<file path="src/rtl/arc_muldiv_pkg.sv">
// arc_muldiv_pkg: shared states, op kinds and funct codes for the mult/div sequencer.
package arc_muldiv_pkg;
  typedef enum logic [1:0] {IDLE, RUN, FIXUP} state_t;
  typedef enum logic {OP_MUL, OP_DIV} op_t;
  localparam logic [5:0] F_MFHI  = 6'd16;
  localparam logic [5:0] F_MTHI  = 6'd17;
  localparam logic [5:0] F_MFLO  = 6'd18;
  localparam logic [5:0] F_MTLO  = 6'd19;
  localparam logic [5:0] F_MULT  = 6'd24;
  localparam logic [5:0] F_MULTU = 6'd25;
  localparam logic [5:0] F_DIV   = 6'd26;
  localparam logic [5:0] F_DIVU  = 6'd27;
endpackage

</file>
<file path="src/rtl/muldiv_step_unit.sv">
// muldiv_step_unit: one shift-add multiply step or one restoring-divide step on a {upper,lower} partial.
module muldiv_step_unit
  import arc_muldiv_pkg::*;
#(
  parameter int WIDTH = 32
) (
  input  logic [2*WIDTH-1:0] part,
  input  logic [WIDTH-1:0]   operand,
  input  op_t                op,
  output logic [2*WIDTH-1:0] part_nx,
  output logic               q_bit
);
  logic [WIDTH:0] sum, diff;
  always_comb begin
    sum = {1'b0, part[2*WIDTH-1:WIDTH]} + {1'b0, {WIDTH{part[0]}} & operand};
    diff = part[2*WIDTH-1:WIDTH-1] - {1'b0, operand};
    // a shifted remainder that overflowed WIDTH bits always exceeds the divisor (matters for divide by zero)
    q_bit = op == OP_DIV && (part[2*WIDTH-1] || !diff[WIDTH]);
    part_nx = op == OP_MUL ? {sum, part[WIDTH-1:1]}
            : {q_bit ? diff[WIDTH-1:0] : part[2*WIDTH-2:WIDTH-1], part[WIDTH-2:0], 1'b0};
  end
endmodule

</file>
<file path="src/rtl/muldiv_sequencer.sv">
// muldiv_sequencer: multi-cycle MIPS MULT/DIV sequencer owning HI/LO, with pipeline stall.
// Define MULDIV_SIGNED_EN to make MULT/DIV signed; otherwise they behave as MULTU/DIVU.
module muldiv_sequencer
  import arc_muldiv_pkg::*;
#(
  parameter int WIDTH = 32
) (
  input  logic             i_clk,
  input  logic             i_rst_n,
  input  logic             i_con_Valid,
  input  logic [5:0]       i_con_FuncCode,
  input  logic             i_con_Flush,
  input  logic [WIDTH-1:0] i_dat_Rs,
  input  logic [WIDTH-1:0] i_dat_Rt,
  output logic             o_con_Stall,
  output logic             o_con_Busy,
  output logic             o_con_Done,
  output logic [WIDTH-1:0] o_dat_HiLo
);
  localparam int CW = $clog2(WIDTH);
  state_t state, state_nx;
  op_t op;
  logic [CW-1:0] count;
  logic [WIDTH-1:0] b, hi, lo, a_in, b_in, fix_hi, fix_lo;
  logic [2*WIDTH-1:0] p, p_nx;
  logic q_bit, start, mt_wr;
  assign start = state == IDLE && i_con_Valid && !i_con_Flush
              && i_con_FuncCode inside {F_MULT, F_MULTU, F_DIV, F_DIVU};
  assign mt_wr = state == IDLE && i_con_Valid && !i_con_Flush
              && i_con_FuncCode inside {F_MTHI, F_MTLO};
`ifdef MULDIV_SIGNED_EN
  logic sgn_op, sa, sb, sa_in, sb_in;
  logic [2*WIDTH-1:0] prod;
  assign sgn_op = i_con_FuncCode == F_MULT || i_con_FuncCode == F_DIV;
  assign sa_in = sgn_op && i_dat_Rs[WIDTH-1];
  assign sb_in = sgn_op && i_dat_Rt[WIDTH-1];
  assign a_in = sa_in ? -i_dat_Rs : i_dat_Rs;
  assign b_in = sb_in ? -i_dat_Rt : i_dat_Rt;
  always_comb begin
    prod = (sa ^ sb) ? -p : p;
    fix_hi = op == OP_MUL ? prod[2*WIDTH-1:WIDTH] : sa ? -p[2*WIDTH-1:WIDTH] : p[2*WIDTH-1:WIDTH];
    fix_lo = op == OP_MUL ? prod[WIDTH-1:0] : (sa ^ sb) ? -p[WIDTH-1:0] : p[WIDTH-1:0];
  end
`else
  assign a_in = i_dat_Rs;
  assign b_in = i_dat_Rt;
  assign fix_hi = p[2*WIDTH-1:WIDTH];
  assign fix_lo = p[WIDTH-1:0];
`endif
  muldiv_step_unit #(.WIDTH(WIDTH)) u_step (
    .part(p), .operand(b), .op(op), .part_nx(p_nx), .q_bit(q_bit)
  );
  always_comb begin
    state_nx = i_con_Flush && state != IDLE ? IDLE
             : state == IDLE ? (start ? RUN : IDLE)
             : state == RUN  ? (count == '0 ? FIXUP : RUN)
             : IDLE;
  end
  always_ff @(posedge i_clk or negedge i_rst_n) begin
    if (!i_rst_n) begin
      state <= IDLE;
      op <= OP_MUL;
      count <= '0;
      b <= '0;
      p <= '0;
      hi <= '0;
      lo <= '0;
`ifdef MULDIV_SIGNED_EN
      sa <= 1'b0;
      sb <= 1'b0;
`endif
    end else begin
      state <= state_nx;
      if (start) begin
        op <= i_con_FuncCode[1] ? OP_DIV : OP_MUL;
        count <= CW'(WIDTH - 1);
        b <= b_in;
        p <= {{WIDTH{1'b0}}, a_in};
`ifdef MULDIV_SIGNED_EN
        sa <= sa_in;
        sb <= sb_in;
`endif
      end else if (state == RUN) begin
        p <= p_nx | {{(2*WIDTH-1){1'b0}}, q_bit};
        count <= i_con_Flush || count == '0 ? '0 : count - CW'(1);
      end
      if (state == FIXUP && !i_con_Flush) begin
        hi <= fix_hi;
        lo <= fix_lo;
      end else if (mt_wr) begin
        if (i_con_FuncCode == F_MTHI) hi <= i_dat_Rs;
        if (i_con_FuncCode == F_MTLO) lo <= i_dat_Rs;
      end
    end
  end
  assign o_con_Busy = state != IDLE;
  assign o_con_Stall = start || o_con_Busy;
  assign o_con_Done = state == FIXUP && !i_con_Flush;
  assign o_dat_HiLo = !i_con_Valid || o_con_Busy ? '0
                    : i_con_FuncCode == F_MFHI ? hi
                    : i_con_FuncCode == F_MFLO ? lo : '0;
endmodule

</file>
<file path="config.mk">
export PLATFORM = asap7
export DESIGN_NAME = muldiv_sequencer
export DESIGN_NICKNAME = d
export VERILOG_FILES = /design/src/rtl/arc_muldiv_pkg.sv /design/src/rtl/muldiv_step_unit.sv /design/src/rtl/muldiv_sequencer.sv
export SDC_FILE = /design/constraint.sdc
export NUM_CORES = 1
export LEC_CHECK = 0
export BUFFER_PORTS_ARGS = -buffer_cell BUFx4_ASAP7_75t_R
export CAP_MARGIN = 20
export CELL_PAD_IN_SITES_DETAIL_PLACEMENT = 1
export CELL_PAD_IN_SITES_GLOBAL_PLACEMENT = 1
export CORE_MARGIN = 1
export CORE_UTILIZATION = 30
export CORNER = BC
export DETAILED_ROUTE_END_ITERATION = 7
export PLACE_DENSITY_LB_ADDON = 0.1
export SLEW_MARGIN = 0
export SYNTH_ARGS = -nofsm -noshare
export SYNTH_HDL_FRONTEND = slang
export SYNTH_HIERARCHICAL = 1
export SYNTH_MINIMUM_KEEP_SIZE = 0
export SYNTH_SLANG_ARGS = --single-unit
export TNS_END_PERCENT = 10
</file>
<file path="constraint.sdc">
# times in ps, capacitances in fF
create_clock -name i_clk -period 598 [get_ports i_clk]
set_input_delay 29.9 -clock i_clk [delete_from_list [all_inputs] [get_ports i_clk]]
set_output_delay 29.9 -clock i_clk [all_outputs]
set_load 10 [all_outputs]
</file>
## Word-level counts from Yosys, hierarchy flattened

Index checks and enable logic that the tools add are counted.

- $add $sub $neg: 3
- Equal/unequal tests: 10
- Muxes and demuxes: 22
- Bitwise operators: 2
- Reductions and logical operators: 25

Operators by type and width:

| cell | count |
|---|---|
| $mux W32 | 10 |
| $mux W64 | 3 |
| $or A64 B1 Y64 | 1 |
| $eq A6 B5 Y1 const B | 8 |
| $add A32 B32 Y33 | 1 |
| $sub A33 B32 Y33 | 1 |
| $and A32 B32 Y32 | 1 |
| $mux W5 | 3 |
| $reduce_bool A2 Y1 | 6 |
| $mux W2 | 4 |
| $logic_and A1 B1 Y1 | 7 |
| $logic_not A5 Y1 | 1 |
| $sub A5 B1 Y5 const B | 1 |
| $logic_or A1 B1 Y1 | 4 |
| $reduce_and A2 Y1 | 2 |
| $reduce_bool A4 Y1 | 1 |
| $logic_not A1 Y1 | 3 |
| $eq A2 B1 Y1 const B | 1 |
| $eq A2 B2 Y1 const B | 1 |
| $logic_not A2 Y1 | 1 |
| $mux W1 | 2 |

- Bits in registers: 168
- Input bits: 74
- Output and inout bits: 35

## Logic depth before layout (Yosys ltp)

Gate-level depths: netlist (run 1).

- Depth in word-level cells: 9
- Mapped depth: 18
- Mapped depth without buffers: 14

## Hierarchy

Netlist (run 1), hierarchy kept.

Modules (own cells, without submodules):

| module | times used | cells each | area an instance (um2) | sequential area each (um2) |
|---|---|---|---|---|
| muldiv_sequencer | 1 | 805 | 122.108 | 63.685 |
| muldiv_step_unit | 1 | 1101 | 116.188 | 0.000 |

## Least setup slack after synthesis (run 1)

OpenSTA, ideal clock, no wires.

- Path type: reg-to-reg
- From: reg p[0]
- To: reg p[59]
- Setup time: 14.8 ps
- Arrival time: 420.7 ps
- Data required time: 583.2 ps
- Slack: 162.5 ps
- Stages on the path, launching flop included: 19
- Path buffers: 5
- Period minus slack after synthesis: 435.5 ps
- Cells stage by stage: DFFASRHQNx1 INVx1 BUFx3 BUFx2 BUFx2 BUFx2 BUFx2 NAND2x1 FAx1 OA221x2 AO221x1 NAND3x1 AO222x2 NAND3x1 AO21x2 AO21x1 XOR2x2 AOI22x1 OA211x2

- Cells in the longest elaborated chain, start to end: 6

Ends and longest elaborated chain:

| item | line | source |
|---|---|---|
| start, declared | muldiv_sequencer.sv:25 | `logic [2*WIDTH-1:0] p, p_nx;` |
| start signal, assigned | muldiv_sequencer.sv:78 | `p <= {{WIDTH{1'b0}}, a_in};` |
| start signal, assigned | muldiv_sequencer.sv:84 | `p <= p_nx \| {{(2*WIDTH-1){1'b0}}, q_bit};` |
| $and A32 B32 Y32 | muldiv_step_unit.sv:15 | `sum = {1'b0, part[2*WIDTH-1:WIDTH]} + {1'b0, {WIDTH{part[0]}} & operand};` |
| $add A32 B32 Y33 | muldiv_step_unit.sv:15 |  |
| $mux W64 | muldiv_step_unit.sv:19 | `part_nx = op == OP_MUL ? {sum, part[WIDTH-1:1]}` |
| via p_nx[59] | muldiv_sequencer.sv:25 |  |
| $or A64 B1 Y64 | muldiv_sequencer.sv:84 |  |
| $mux W64 | muldiv_sequencer.sv:83 | `end else if (state == RUN) begin` |
| $mux W64 | muldiv_sequencer.sv:74 | `if (start) begin` |

The timed path passes the listed nets, and every way through them passes these cells. The select of a mux whose other input is x is not followed.
A chain may end at the register's enable or synchronous reset.

## Worst setup path in the final report (run 1)

- From: reg state[0]
- To: out o_con_Done

- Cells in the longest elaborated chain, start to end: 2

Ends and longest elaborated chain:

| item | line | source |
|---|---|---|
| start, declared | muldiv_sequencer.sv:21 | `state_t state, state_nx;` |
| start signal, assigned | muldiv_sequencer.sv:73 | `state <= state_nx;` |
| $eq A2 B2 Y1 | muldiv_sequencer.sv:98 | `assign o_con_Done = state == FIXUP && !i_con_Flush;` |
| $logic_and A1 B1 Y1 | muldiv_sequencer.sv:98 |  |
| end, declared | muldiv_sequencer.sv:17 | `output logic o_con_Done,` |

No other way between the ends.

==> results_dict.tcl, run 1 <==
set metrics [dict create \
    startpoint "state[0]" \
    drt-initial-drc-count 450 \
    crit_fanout 36 \
    hold_viol_final 0 \
    die_y_microns 30.18 \
    gp_congestion 0.5813 \
    ys_types 54 \
    htree_levels 4 \
    initial_core_util 0.3016 \
    clk_pin_slew_ps 17 \
    startpoint_type "flip-flop" \
    clock.fmax_mhz 2548 \
    maxCapViolCount 0 \
    fin_util 0.3420 \
    cts_inserted_buffers 17 \
    num_vias 19030 \
    drc 0 \
    grt_pass1_vias 17700 \
    nFillCells 4650 \
    synth_async_sr_flop_share 1.000 \
    reg2reg_from "p[45]" \
    setup_violations 0 \
    fp.dieW_microns 30.18 \
    finalSetupTns_ps 0 \
    vias_per_cell 7.726 \
    power_density_nw_per_um2 12720 \
    status "completed" \
    clockPowerShare 0.148 \
    die_area_sq_um 911.0 \
    min_period_ps 392.5 \
    peakVddDrop_mv 3.870 \
    place_ws_ps 219.2 \
    finalCritPeriodShare 0.6563 \
    worstMarginPinSlew_ps 237.3 \
    grt_usage 0.09611 \
    worstPathArrival_ps 363 \
    min_from "i_dat_Rs[11]" \
    maxSlewViolCount 0 \
    crit_path_end "o_con_Done" \
    maxSlewHeadroom 0.2585 \
    ys_seq_elements 168 \
    syn_to_final_growth_pct 13.37 \
    cts_resized 0 \
    critPathCaptureType "output pin" \
    clk_latency_ps 70 \
    grt-ovfl-total 0 \
    io_pins 109 \
    leakagePower_nw 159.0 \
    postPlaceCellArea_sq_um 252.8 \
    r2r-end "p[39]" \
    skew_ps 13.76 \
    intPower_mw 1.962 \
    hpwl_microns 5074 \
    coreArea_sq_um 790.0 \
    cts_buffer_depth 2 \
    syn_area_per_cell_sq_um 0.1250 \
    power_frac_seq 0.167 \
    place_inst 2300 \
    p_comb_frac 0.685 \
    r2r_setup_slack_ps 213 \
    io_buffer_count 108 \
    min_path_type "in2reg" \
    cts_tree "built" \
    grt_max_degree 87 \
    drive_above_1_share 0.3906 \
    routedWlPerCell_microns 2.940 \
    swShare 0.4292 \
    netlist_area_sq_um 238.3 \
    synth-seq-area-share 0.2673 \
    p_sw_mw 1.475 \
    power_mw 3.438 \
    drtPass1Iterations 5 \
    required_ps 568 \
    fin_ws_ps 205.5 \
    final-instance-count-excl-fill 2463 \
    design_area_sq_um 270.2 \
    crit_type "reg2out" \
    final_net_count 2266 \
    grt_pass1_wl_microns 10670 \
    reg2reg_depth 12 \
    holdWs_ps 2.321 \
    synthCells 1906 \
    cts_root_buffer "BUFx8" \
    ant_nets 0 \
    ys.flop_type "DFFASRHQNx1" \
    rsz0062_at_grt "false" \
    wl_microns 7242 \
    numClockSinks 168 \
    ys_warn_count 33 \
    diodes 0 \
    rows 104 \
]
==> cell usage in the layout (no fill, tap or decap), drive strengths merged, types with 52 or more instances in the layout <==
cell | netlist | final
XNOR2 | 120 | 120
AO221 | 52 | 52
BUF | 158 | 277
OA211 | 64 | 64
AND2 | 232 | 232
NAND2 | 60 | 60
AO21 | 239 | 239
DFFASRHQN | 168 | 168
TIEHI | 1 | 168
INV | 245 | 251
AND3 | 93 | 93
==> Yosys cell counts (45+ instances only) <==
library cell / instances / area, sq um
OA211x2: 64 / 7.465
AO21x1: 236 / 20.65
AND2x2: 231 / 20.21
AND3x1: 92 / 8.048
OA21x2: 45 / 4.593
AO32x1: 45 / 5.249
NAND2x1: 60 / 5.249
DFFASRHQNx1: 168 / 63.69
XNOR2x2: 111 / 17.80
AO221x1: 52 / 7.582
BUFx2: 115 / 8.384
INVx1: 243 / 10.63
==> worst min-delay path by stage <==
stage / end / slack [ps] / cells past startpoint
after floorplan: b[0] / 13 / 0
after global placement: hi[7] / 44 / 1
after detailed placement: hi[1] / 44 / 1
after CTS: b[13] / 0.03 / 4
after global routing: lo[30] / 0.4 / 4
final: p[11] / 2 / 4
==> state kept, by name, indices dropped and copies added (netlist names) <==
register and cells:
state 2, lo 32, count 5, hi 32
p 64, op 1, b 32
==> area by class of cell <==
| type | instances | area [sq um] | share of cell area |
|---|---|---|---|
| Multi-Input combinational cell | 1334 | 150.4 | 0.5566 |
| Inverter | 245 | 10.79 | 0.03994 |
| Timing Repair Buffer | 256 | 22.60 | 0.08365 |
| Clock buffer | 21 | 5.919 | 0.02191 |
| Clock inverter | 10 | 1.837 | 0.006800 |
| Tap cell | 261 | 7.611 | 0.02817 |
| Tie cell | 168 | 7.348 | 0.02720 |
| Sequential cell | 168 | 63.69 | 0.2357 |
==> logic make-up (layout without fill, tap and decap cells) <==
kind of cell	Yosys count	count (layout)	synth area share
AO/OA/AOI/OAI	618	618	0.3085
AND/OR/NAND/NOR	532	532	0.2029
adder cells (fa/ha/maj)	46	46	0.02594
buffers and inverters	403	532	0.1018
XOR/XNOR	138	138	0.09343
other	1	168	0.0001836
flip-flops	168	168	0.2673
==> power groups by stage <==
stage	Sequential [mW]	Combinational, mW	Clock, mW
2_1_floorplan	0.574	2.12	0
3_3_place_gp	0.582	2.32	0
3_5_place_dp	0.584	2.33	0
4_1_cts	0.576	2.36	0.518
5_1_grt	0.581	2.46	0.533
6_report	0.575	2.35	0.510
==> per-layer routing <==
metal / vias to the layer above / global-route usage / routed length [microns]
M7: - / 0 / 0
M6: 0 / 0 / 0
M5: 0 / 0.01664 / 119
M4: 96 / 0.01756 / 332
M3: 699 / 0.1939 / 3493
M2: 11190 / 0.2387 / 3297
M1: 7041 / - / -
==> worst max-delay path: stages (launching register included) <==
cell and delay [ps]:
DFFASRHQNx1 57, INVx3 38, OR3x4 50, INVx2 46, BUFx3 48, BUFx4 37
==> what timing repair did <==
action                                 CTS  global route
endpoints found under the hold margin  177             1
hold buffers                           131             1
setup buffers                            0             0
No activity file was read; power rests on OpenSTA's default activity.
==> run 2: changes to the inputs <==
==> constraint.sdc (replaced) <==
# times in ps, capacitances in fF
create_clock -name i_clk -period 360 [get_ports i_clk]
set_input_delay 18 -clock i_clk [delete_from_list [all_inputs] [get_ports i_clk]]
set_output_delay 18 -clock i_clk [all_outputs]
set_load 10 [all_outputs]
==> results_dict.tcl, run 2 (synthesis gave the netlist of run 1 again) <==
set metrics [dict create \
    grt_usage 0.09951 \
    crit_type "reg2reg" \
    routedWlPerCell_microns 2.865 \
    diodes 0 \
    numClockSinks 168 \
    startpoint_type "flip-flop" \
    crit_fanout 14 \
    final-instance-count-excl-fill 2651 \
    gp_congestion 0.5881 \
    initial_core_util 0.3016 \
    num_vias 20070 \
    grt_pass1_wl_microns 11040 \
    cts_buffer_depth 2 \
    m4_length_microns 327 \
    postPlaceCellArea_sq_um 260.5 \
    cts_tree "built" \
    status "completed" \
    finalCritPeriodShare 0.9981 \
    maxSlewHeadroom 0.4463 \
    die_area_sq_um 911.0 \
    critPathCaptureType "flip-flop" \
    wl_m2_microns 3470 \
    maxSlewViolCount 0 \
    maxCapViolCount 0 \
    syn_to_final_growth_pct 20.27 \
    grt_pass1_vias 18160 \
    worstPathArrival_ps 404 \
    skew_ps 12.08 \
    layout_commonest_cell "INVx1" \
    clock.fmax_mhz 2783 \
    die_y_microns 30.18 \
    hpwl_microns 5475 \
    coreArea_sq_um 790.0 \
    rows 104 \
    power_mw 6.058 \
    cts_inserted_buffers 17 \
    grt-ovfl-total 0 \
    leakagePower_nw 171.9 \
    design_area_sq_um 286.6 \
    mostFrequentLayoutCells "INVx1 (240), AO21x1 (235), AND2x2 (230), BUFx2 (218)" \
    peakVddDrop_mv 8.347 \
    min_path_type "in2reg" \
    place_ws_ps 9.347 \
    wl_microns 7596 \
    min_period_ps 359.3 \
    required_ps 405 \
    drive_above_1_share 0.4402 \
    io_buffer_count 108 \
    drt-initial-drc-count 554 \
    worstMarginPinSlew_ps 177.2 \
    clk_latency_ps 68 \
    largest_reg_flops 64 \
    drtPass1Iterations 4 \
    cts_root_buffer "BUFx8" \
    place_inst 2386 \
    grt_max_degree 52 \
    setup_violations 0 \
    fp.dieW_microns 30.18 \
    clk_pin_slew_ps 13 \
    rsz0062_at_grt "true" \
    power_density_nw_per_um2 21140 \
    nFillCells 4848 \
    htree_levels 4 \
    hold_viol_final 0 \
    vias_per_cell 7.569 \
    top_register "p" \
    final_net_count 2453 \
    wl_m3_microns 3716 \
    io_pins 109 \
    ant_nets 0 \
    drc 0 \
    fin_ws_ps 0.6979 \
]
## run 2: cell count changes in the layout (fill, tap and decap cells not counted), sizes merged
cell and delta:
BUF +186, CKINVDC +1, INV +1
## run 2: layer usage
layer	vias to the layer above	part of all wire	GRT usage
M1	7413	-	-
M2	11880	0.46	0.2519
M3	705	0.49	0.2010
M4	71	0.043	0.01616
M5	0	0.011	0.01363
M6	0	0	0
M7	-	0	0
## run 2: layout make-up
class,count,area [sq um],area share
clock buffer,20,5.949,0.02076
clock inverter,12,2.274,0.007936
inverter,245,10.80,0.03770
multi-input combinational,1334,150.6,0.5253
sequential,168,63.69,0.2222
tap,261,7.611,0.02656
tie,168,7.348,0.02564
timing repair buffer,443,38.37,0.1339
## run 2: final timing paths
path | start | endpoint | slack (ps) | depth (start not counted)
max | p[31] | p[46] | 0.7 | 14
min | i_dat_Rt[0] | b[0] | 3 | 4
max reg2reg | p[31] | p[46] | 0.7 | 14
min reg2reg | p[34] | hi[2] | 44 | 2
max in group asynchronous | i_rst_n | p[45] | 271 | 5
min in group asynchronous | i_rst_n | hi[8] | 5 | 5
## run 2: stage by stage
| step | setup TNS [ps] | util | hold WS, ps |
|---|---|---|---|
| 2_1_floorplan | -117.1 | - | 1.097 |
| 3_3_place_gp | 0 | 0.3298 | 41.05 |
| 3_5_place_dp | 0 | 0.3298 | 40.14 |
| 4_1_cts | 0 | 0.3598 | 0.001485 |
| 5_1_grt | -161.5 | 0.3628 | 0.7873 |
| 6_report | 0 | 0.3628 | 3.295 |
## run 2: timing repair
item | in CTS | in global routing
endpoints found under the hold margin | 190 | 6
gates resized for setup | 0 | 19
endpoints found under the setup margin | 0 | 28
setup buffers | 0 | 14
hold buffers | 213 | 5
## run 2: power by group
group          total (mW)  switching [mW]  leakage (nW)  internal, mW
Sequential          0.962           0.106          19.1         0.856
Clock               0.871           0.368          6.95         0.503
Combinational        4.22            2.10           146          2.13
## run 2: worst max-delay path, cell delays in order (launching register included)
cell         delay, ps
DFFASRHQNx1         40
INVx1               11
INVx1                9
AND2x2              17
FAx1                26
MAJx2               28
OA211x2             22
AO21x2              20
AO211x2             25
AOI221x1            25
BUFx10              29
OR2x2               19
OA211x2             26
AOI21x1              9
OA211x2             22
